### src/rtl/axi_read_arbiter.sv
// Two-master AXI read arbiter: whole-burst grants, round-robin on ties.
// Define AXI_ARB_DISPLAY_PRIORITY_EN to give master 1 fixed priority.
module axi_read_arbiter #(
  parameter int ADDR_WIDTH = 32,
  parameter int DATA_WIDTH = 32
) (
  input  logic                  clk,
  input  logic                  reset_n,
  input  logic                  m0_arvalid,
  input  logic [ADDR_WIDTH-1:0] m0_araddr,
  input  logic [7:0]            m0_arlen,
  output logic                  m0_arready,
  output logic                  m0_rvalid,
  output logic [DATA_WIDTH-1:0] m0_rdata,
  input  logic                  m0_rready,
  input  logic                  m1_arvalid,
  input  logic [ADDR_WIDTH-1:0] m1_araddr,
  input  logic [7:0]            m1_arlen,
  output logic                  m1_arready,
  output logic                  m1_rvalid,
  output logic [DATA_WIDTH-1:0] m1_rdata,
  input  logic                  m1_rready,
  output logic                  s_arvalid,
  output logic [ADDR_WIDTH-1:0] s_araddr,
  output logic [7:0]            s_arlen,
  input  logic                  s_arready,
  input  logic                  s_rvalid,
  input  logic [DATA_WIDTH-1:0] s_rdata,
  output logic                  s_rready
);

  localparam logic [1:0] IDLE = 2'd0;
  localparam logic [1:0] ADDR = 2'd1;
  localparam logic [1:0] DATA = 2'd2;

  logic [1:0] state;
  logic       grant;
  logic       last_grant;
  logic [7:0] beat_count;
  logic [7:0] burst_len;

  logic in_addr, in_data;
  logic winner;
  logic g_arvalid, g_rready;
  logic ar_hs, beat;

  assign in_addr = (state == ADDR);
  assign in_data = (state == DATA);

  always_comb begin
    winner = m1_arvalid;
`ifdef AXI_ARB_DISPLAY_PRIORITY_EN
    winner = m1_arvalid;
`else
    if (m0_arvalid && m1_arvalid)
      winner = ~last_grant;
`endif
  end

  assign g_arvalid = grant ? m1_arvalid : m0_arvalid;
  assign g_rready  = grant ? m1_rready  : m0_rready;

  assign s_arvalid = in_addr && g_arvalid;
  assign s_araddr  = in_addr ? (grant ? m1_araddr : m0_araddr)
                             : '0;
  assign s_arlen   = in_addr ? (grant ? m1_arlen : m0_arlen)
                             : '0;

  assign m0_arready = in_addr && !grant && s_arready;
  assign m1_arready = in_addr &&  grant && s_arready;

  // Data path is a pure pass-through; only the valid/ready are steered.
  assign s_rready  = in_data && g_rready;
  assign m0_rvalid = in_data && !grant && s_rvalid;
  assign m1_rvalid = in_data &&  grant && s_rvalid;
  assign m0_rdata  = s_rdata;
  assign m1_rdata  = s_rdata;

  assign ar_hs = s_arvalid && s_arready;
  assign beat  = in_data && s_rvalid && s_rready;

  always_ff @(posedge clk or negedge reset_n) begin
    if (!reset_n) begin
      state      <= IDLE;
      grant      <= 1'b0;
      last_grant <= 1'b1;
      beat_count <= 8'd0;
      burst_len  <= 8'd0;
    end else begin
      unique case (1'b1)
        (state == IDLE): begin
          if (m0_arvalid || m1_arvalid) begin
            grant <= winner;
            state <= ADDR;
          end
        end
        in_addr: begin
          if (ar_hs) begin
            burst_len  <= s_arlen;
            beat_count <= 8'd0;
            state      <= DATA;
          end
        end
        in_data: begin
          if (beat) begin
            beat_count <= beat_count + 8'd1;
            if (beat_count == burst_len) begin
              last_grant <= grant;
              state      <= IDLE;
            end
          end
        end
        default: state <= IDLE;
      endcase
    end
  end

endmodule

### config.mk
export PLATFORM = ihp-sg13g2
export DESIGN_NAME = axi_read_arbiter
export DESIGN_NICKNAME = d
export VERILOG_FILES = /design/src/rtl/axi_read_arbiter.sv
export SDC_FILE = /design/constraint.sdc
export NUM_CORES = 1
export LEC_CHECK = 0
export ABC_AREA = 1
export BUFFER_PORTS_ARGS = -buffer_cell sg13g2_buf_2
export CAP_MARGIN = 10
export CORE_ASPECT_RATIO = 0.7
export CORE_MARGIN = 25
export CORE_UTILIZATION = 37
export CTS_CLUSTER_DIAMETER = 200
export DETAILED_ROUTE_END_ITERATION = 8
export GPL_ROUTABILITY_DRIVEN = 0
export PLACE_DENSITY_LB_ADDON = 0.05
export SLEW_MARGIN = 5
export SYNTH_ARGS = -nofsm -noshare
export SYNTH_HDL_FRONTEND = slang
export SYNTH_SLANG_ARGS = --single-unit
### constraint.sdc
create_clock -name clk -period 1.35 [get_ports clk]
set_clock_uncertainty 0.1 [all_clocks]
set_input_delay 0.135 -clock clk [delete_from_list [all_inputs] [get_ports clk]]
set_output_delay 0.135 -clock clk [all_outputs]
set_load 0.005 [all_outputs]
==> results of run 1 <==
[worst max-delay path: cells and delay by family (launching register included)]
family,cells,cell delay (ns)
AO/OA/AOI/OAI,1,0.08
buffers and inverters,5,0.39
flip-flops,1,0.20
AND/OR/NAND/NOR,1,0.17
[final cells by class]
type	count	area share, %
Clock buffer	5	1.636
Inverter	54	6.912
Multi-Input combinational cell	171	33.70
Sequential cell	20	22.17
Timing Repair Buffer	166	35.58
[sequential cells by signal, summed over array words and instances, names as in the netlist]
signal,flops
beat_count,8
grant,1
burst_len,8
last_grant,1
state,2
[Yosys cell counts (all sizes together)]
master,n
nand2,73
nand3,8
nor2,13
a21oi,8
nor2b,1
o21ai,42
xnor2,8
nor3,6
and2,1
a22oi,8
nor4,1
nand3b,1
buf,72
inv,54
nand2b,1
dfrbpq,20
[repair_timing]
action,CTS,global route
resized for setup,9,23
setup buffers,0,10
endpoints found under the setup margin,35,35
pin swaps,0,9
[final timing paths]
check                      slack [ns]  cells past startpoint           end    startpoint
max                              0.08                      7    s_arlen[4]      state[0]
min                              0.07                      3         grant    m1_arvalid
max reg2reg                      0.10                      8  burst_len[2]      state[0]
min reg2reg                      0.20                      2  burst_len[7]  burst_len[7]
max in group asynchronous        0.78                      2  burst_len[4]       reset_n
min in group asynchronous        0.09                      1         grant       reset_n
[power by group]
part           internal [mW]  switching (mW)
clock network          0.136           0.130
logic                  0.992            1.02
registers               1.09          0.0980
[cell families after synthesis]
| family | synth area share (%) |
|---|---|
| AND/OR/NAND/NOR | 25.18 |
| XOR/XNOR | 3.534 |
| buffers and inverters | 25.02 |
| AO/OA/AOI/OAI | 16.45 |
| flip-flops | 29.82 |
[metal layers]
| metal | part of all wire [%] | GRT usage (%) | vias to the layer above |
|---|---|---|---|
| Metal2 | 50 | 14.47 | 913 |
| Metal1 | - | - | 1133 |
| Metal4 | 1.2 | 0.2461 | 0 |
| Metal5 | 0 | 0 | - |
| Metal3 | 49 | 11.40 | 41 |
==> flow_summary.toml, run 1 <==
[critical_path]
crit_type = "reg -> out"
critPathSlowestCell = "dfrbpq_2"
critPathMaxFanout = 8
slowest_delay_ns = 0.20
end_kind = "primary output"
arrival_ns = 1.03
critPathLaunchType = "flop"
crit_chain = "inv_4 -> nor3_2 -> buf_8 -> buf_8 -> a22oi_1 -> inv_1 -> buf_2"
crit_required_ns = 1.12
critPathMostFrequentCell = "buf_8"

[place]
port_buffers = 133
place_inst = 401
place_hpwl_um = 8950
place_area_um2 = 4142
dp_slack_ns = 0.1262

[timing]
period_minus_slack_ns = 1.268
whs_ns = 0.07131
finalSetupTns_ns = 0
rsz0062_at_grt = "no"
tightest_slew_ns = 0.2131
setup_viol = 0
fanout_violations = 0
hold_viol = 0
max_slew_margin_pct = 91.50
setup_slack_ns = 0.08229
timing.fmax_ghz = 0.7888
finalCritPeriodShare_pct = 93.90
drv_slew = 0

[routing]
drc = 0
vias = 2087
wl_metal2_um = 5149
wl_per_cell_um = 24.77
wl_um = 10300
drt-pass1-iter-count = 4
viasPerCell = 5.017
metal3RoutedLength_um = 5032
metal4_length_um = 122
drt_iter0_drc = 50
drtAntennaViolNets = 0

[grt]
antenna_found_initial = 0
grt_use_total_pct = 6.434
globalRouteOverflowTotal = 0
grt_pass1_vias = 2154
grt_first_pass_wirelength_um = 14580
grt_max_degree = 9

[power]
finalPower_mw = 3.460
power.leakage_nw = 271.3
p_per_area_nw_per_um2 = 779.9
irDropWorstVdd_mv = 8.127

[final_layout]
layoutNonFillerInstCount = 416
finalInstanceArea_um2 = 4436
layout_common_cells = "buf_2, nand2_1, inv_1"
fin_nets = 538
nFillCells = 547
drive_above_1_share_pct = 39.18
final_common_cell = "buf_2"
area_growth_syn_to_layout_pct = 35.01
fin_util_pct = 52.47
ff_latch_area_um2 = 983.4
multi_input_area_um2 = 1495
diodes = 0

[status]
status = "complete, no violations"

[synthesis]
synth_seq_area_share_pct = 29.82
syn-num-nets = 437
synthDominantCellAreaShare_pct = 29.82
synth_cells = 317
syn_area_per_cell_um2 = 10.37
syn_area_um2 = 3286
yosysWarningCount = 1
ys_ff_latch = 20
yosysTopAreaCell = "dfrbpq_1"
synth_area_leaders = "dfrbpq_1, buf_1, nand2_1, o21ai_1, inv_1"
ys_types = 20

[clock_tree]
cts.sinks = 20
cts-htree-levels = 2
cts_buffers = 5
path_clk_slew_ns = 0.04
ctsRootBufferMaster = "buf_4"
cts_hold_buf = 0
clock_latency_ns = 0.19
cts_tree = "done"
cts_buffer_depth = 2

[floorplanning]
die_h_um = 128.8
core_area_um2 = 8455
die_w_um = 162.6
die_area_um2 = 20950
tap_cells = 0
start_util_pct = 38.86
rows = 20
pin_count = 230

[flow_run]
maxCapViolCount = 0

[hold_path]
min_path_type = "in -> reg"
(Power assumes the default switching activity.)
==> run 2, diff against run 1 <==
SETUP_SLACK_MARGIN = 0.15   (was not set)
==> run 2 against run 1 <==
Against the previous run:
- critical path depth did not move
- worst setup slack improved by 0.036 ns
- critical endpoint is now s_arlen[7]
- power rose by 13%
- hold slack got worse by 0.0025 ns
- sequential cell count did not move
- sequential power barely moved
- non-clock buffer count rose by 13
- via count rose by 1.8%
==> flow_summary.toml, run 2 (synthesis gave the netlist of run 1 again) <==
[status]
status = "complete, no violations"

[clock_tree]
path_clk_slew_ns = 0.04
cts_tree = "done"
cts_buffer_depth = 2
cts_hold_buf = 0
ctsRootBufferMaster = "buf_4"
cts-htree-levels = 2
cts_buffers = 5
clock_latency_ns = 0.19
cts.sinks = 20

[timing]
period_minus_slack_ns = 1.232
timing.fmax_ghz = 0.8119
drv_slew = 0
setup_viol = 0
max_slew_margin_pct = 91.72
finalCritPeriodShare_pct = 91.24
finalSetupTns_ns = 0
hold_viol = 0
fanout_violations = 0
rsz0062_at_grt = "yes"
tightest_slew_ns = 0.2075

[power]
switching_power_mw = 1.374
irDropWorstVdd_mv = 26.96
swShare_pct = 35.25
p_per_area_nw_per_um2 = 802.5
combPwrFrac_pct = 62.6
clkPwrFrac_pct = 6.8
power.leakage_nw = 256.2
internal-power_mw = 2.524
seq_power_share_pct = 30.6

[floorplanning]
tap_cells = 0
die_h_um = 128.8
die_w_um = 162.6
core_area_um2 = 8455
die_area_um2 = 20950
start_util_pct = 38.86
rows = 20
pin_count = 230

[routing]
drtAntennaViolNets = 0
drt-pass1-iter-count = 4
drc = 0
drt_iter0_drc = 62
vias = 2124
viasPerCell = 4.951
wl_um = 10650
wl_per_cell_um = 24.83

[grt]
globalRouteOverflowTotal = 0
grt_first_pass_wirelength_um = 15010
grt.metal4_usage_pct = 0.2461
antenna_found_initial = 0
grt.busiest_layer = "Metal2"
grt_use_total_pct = 6.593
grt_max_degree = 9
grt_use_metal3_pct = 11.52
use_metal2_pct = 15.06
grt_pass1_vias = 2239

[final_layout]
area_growth_syn_to_layout_pct = 47.82
fin_nets = 551
layout_common_cells = "buf_2, inv_1, o21ai_1"
drive_above_1_share_pct = 47.09
fin_util_pct = 57.45
diodes = 0
reg_top3 = "beat_count (8), burst_len (8), state (2)"
final_common_cell = "buf_2"

[critical_path]
crit_required_ns = 1.12
end_kind = "primary output"
arrival_ns = 1.00
critPathMaxFanout = 6
critPathLaunchType = "flop"
crit_type = "reg -> out"
reg2regPathDepth = 9

[flow_run]
maxCapViolCount = 0

[place]
place_hpwl_um = 8950
port_buffers = 133

[hold_path]
min_path_type = "in -> reg"
min_path_cells = 3
[run 2: cell types whose count changed in the layout (fill, tap and decap cells not counted)]
cell	before	now
buf_8	7	8
nand2_1	66	33
dfrbpq_2	2	3
buf_1	22	31
nor3_1	5	4
nand2_2	7	40
buf_4	7	6
buf_16	0	5
buf_2	135	134
nor3_2	1	2
dfrbpq_1	18	17
[run 2: stage by stage]
step | setup slack, ns | hold WS [ns] | power, mW | cell area (um2) | cells
after floorplan | 0.2995 | 0.1320 | 2.064 | 3286 | 317
after global placement | 0.1571 | 0.1700 | 2.918 | 4142 | 401
after detailed placement | 0.1262 | 0.1700 | 2.926 | 4142 | 401
after CTS | 0.1098 | 0.05937 | 3.616 | 4545 | 421
after global routing | 0.02862 | 0.06307 | 4.198 | 4857 | 429
final | 0.1183 | 0.06878 | 3.898 | 4857 | 429
[run 2: area by class of cell]
class / instances / area (um2)
timing repair buffer: 179 / 1871
clock buffer: 5 / 72.58
sequential: 20 / 985.2
fill: 511 / 3598
inverter: 54 / 306.6
multi-input combinational: 171 / 1622
[run 2: path summary, 6_finish.rpt]
kind | from | to | slack, ns
worst max-delay path | state[0] | s_arlen[7] | 0.12
worst min-delay path | m1_arvalid | grant | 0.07
max in group asynchronous | reset_n | burst_len[7] | 0.78
worst min register to register | burst_len[7] | burst_len[7] | 0.20
min in group asynchronous | reset_n | grant | 0.09
worst max register to register | state[0] | burst_len[3] | 0.17
[run 2: repair_timing]
| action | in CTS | in global routing |
|---|---|---|
| pin swaps | 10 | 17 |
| resized for setup | 43 | 38 |
| setup buffers | 15 | 8 |
| setup endpoints to repair | 43 | 57 |
[run 2: power by group through the flow]
stage	logic, mW	registers, mW	clock network, mW
floorplan	0.896	1.17	0
global placement	1.73	1.19	0
detailed placement	1.74	1.19	0
CTS	2.15	1.19	0.277
global route	2.68	1.21	0.301
finish	2.44	1.19	0.265
[run 2: worst max-delay path, cell delays in order (launching register included)]
cell      delay [ns]
dfrbpq_2        0.20
inv_4           0.04
nor3_2          0.14
buf_8           0.14
buf_8           0.08
a22oi_1         0.08
inv_1           0.05
buf_2           0.08
[run 2: routing by layer]
| layer | share of wire, % | routed length, um |
|---|---|---|
| Metal5 | 0 | 0 |
| Metal4 | 1.1 | 118 |
| Metal3 | 48 | 5090 |
| Metal2 | 51 | 5444 |
==> run 3, diff against run 2 <==
ABC_AREA = not set   (was 1)
CORE_UTILIZATION = 35   (was 37)
CTS_CLUSTER_SIZE = 8   (was not set)
==> run 3 against run 2 <==
Against the previous run:
- die area up 1.6%
- global-route usage fell by 0.16 points
- synthesized cell count decreased by 14%
- cell area down 9.7%
- sequential share of layout area grew 2.1 points
- power shrank 3.1%
- largest cell class unchanged
- highest routed layer unchanged
==> flow_summary.toml, run 3 <==
[status]
status = "complete, no violations"

[critical_path]
cp_top_family = "buffers and inverters"
cp_num_buf_inv = 4
crit_type = "reg -> out"
critPathSlowestCell = "dfrbpq_2"
arrival_ns = 1.03
critPathLaunchType = "flop"
end_kind = "primary output"
crit_chain = "nor2b_2 -> and2_2 -> buf_8 -> buf_1 -> a22oi_1 -> inv_1 -> buf_2"
crit_required_ns = 1.12
slowest_delay_ns = 0.19
critPathMaxFanout = 8

[synthesis]
synth_compound_area_share_pct = 21.45
yosysTopAreaCell = "dfrbpq_1"
ys.flop_type = "dfrbpq_1"
syn_area_per_cell_um2 = 11.61
ys_ff_latch = 20
syn_area_um2 = 3182
synth_comb_area_leader = "buffers and inverters"
synth_xor_area_share_pct = 3.651
yosysWarningCount = 1
synth.most_common_cell = "buf_1"
synth_area_leaders = "dfrbpq_1, a22oi_1, buf_1, inv_1, o21ai_1"
synth_mux_area_share_pct = 2.282
synthDominantCellAreaShare_pct = 30.80
synth_seq_area_share_pct = 30.80
synthSimpleGateAreaFrac_pct = 12.49
syn-num-nets = 394
synth_top_cells_by_count = "buf_1, inv_1, a22oi_1"
ys_types = 24
synth_cells = 274

[routing]
wl_um = 10640
viasPerCell = 5.271
wl_per_cell_um = 28.52
vias = 1966
drc = 0
drt-pass1-iter-count = 4
drt_iter0_drc = 120
drtAntennaViolNets = 0

[floorplanning]
rows = 20
start_util_pct = 37.16
tap_cells = 0
die_area_um2 = 21280
die_h_um = 129.8
pin_count = 230
core_area_um2 = 8564
die_w_um = 164.0

[final_layout]
fin_nets = 495
area_growth_syn_to_layout_pct = 37.80
drive_above_1_share_pct = 44.77
layout_common_cells = "buf_2, inv_1, a22oi_1"
final_common_cell = "buf_2"
diodes = 0
reg_top3 = "beat_count (8), burst_len (8), state (2)"

[timing]
tightest_slew_ns = 0.2190
hold_viol = 0
drv_slew = 0
finalCritPeriodShare_pct = 93.35
rsz0062_at_grt = "yes"
max_slew_margin_pct = 91.26
fanout_violations = 0
whs_ns = 0.06124
period_minus_slack_ns = 1.260
setup_viol = 0
setup_slack_ns = 0.08971
timing.fmax_ghz = 0.7935
finalSetupTns_ns = 0

[power]
finalPower_mw = 3.776
p_per_area_nw_per_um2 = 861.1
power.leakage_nw = 288.6
irDropWorstVdd_mv = 11.06

[clock_tree]
path_clk_slew_ns = 0.04
clock_latency_ns = 0.18
cts_tree = "done"
ctsRootBufferMaster = "buf_4"
cts-htree-levels = 2
cts.sinks = 20
cts_buffers = 5
cts_buffer_depth = 2
cts_hold_buf = 0

[place]
port_buffers = 133
place_hpwl_um = 9112
dp_slack_ns = 0.1177

[grt]
globalRouteOverflowTotal = 0
grt_max_degree = 9
antenna_found_initial = 0
grt_pass1_vias = 2088
grt_use_total_pct = 6.437
grt_first_pass_wirelength_um = 15060

[hold_path]
min_path_type = "in -> reg"

[flow_run]
maxCapViolCount = 0
[run 3: final cells by class]
type / count / area, um2
fill: 534 / 4179
sequential: 20 / 983.4
timing repair buffer: 175 / 1769
multi-input combinational: 121 / 1277
clock buffer: 5 / 72.58
inverter: 52 / 283.0
[run 3: stage by stage]
step / instances / utilization, % / instance area, um2
after floorplan: 274 / - / 3182
after global placement: 352 / 46.48 / 3981
after detailed placement: 352 / 46.48 / 3981
after CTS: 364 / 49.92 / 4275
after global routing: 373 / 51.21 / 4385
final: 373 / 51.21 / 4385
[run 3: worst min-delay path, cell delays in order]
cell and delay, ns:
buf_2 0.08, a21oi_1 0.07, nor2_1 0.03
[run 3: path summary, 6_finish.rpt]
path                              start           end  slack (ns)  cells after the start
setup / recovery               state[0]    s_arlen[0]        0.09                      7
hold / removal               m1_arvalid         grant        0.06                      3
setup reg to reg               state[0]  burst_len[5]        0.19                      8
hold reg to reg            burst_len[0]  burst_len[0]        0.20                      2
max in group asynchronous       reset_n  burst_len[5]        0.78                      2
min in group asynchronous       reset_n      state[0]        0.08                      1
[run 3: kinds of logic (layout without fill, tap and decap cells)]
family,after synthesis,after routing
muxes,4,4
buffers and inverters,133,232
xor gates and xnor gates,8,8
AOI/OAI and AO/OA,66,66
and+or+nand+nor,43,43
DFF,20,20
[run 3: report_power, final]
group,switching (mW),total (mW),internal [mW]
clock,0.131,0.267,0.136
combinational,1.07,2.39,1.32
sequential,0.0831,1.12,1.03
total,1.28,3.78,2.49
[run 3: what timing repair did]
action,CTS,global route
hold endpoints to repair,0,0
pin swaps,21,20
setup buffers,7,9
resized for setup,26,7
endpoints found under the setup margin,44,52
[run 3: routing by layer]
| layer | global-route usage [%] | up-vias | wire length (um) |
|---|---|---|---|
| Metal5 | 0 | - | 0 |
| Metal4 | 0.2068 | 0 | 87 |
| Metal3 | 9.890 | 28 | 4305 |
| Metal2 | 16.27 | 885 | 6245 |
| Metal1 | - | 1053 | - |
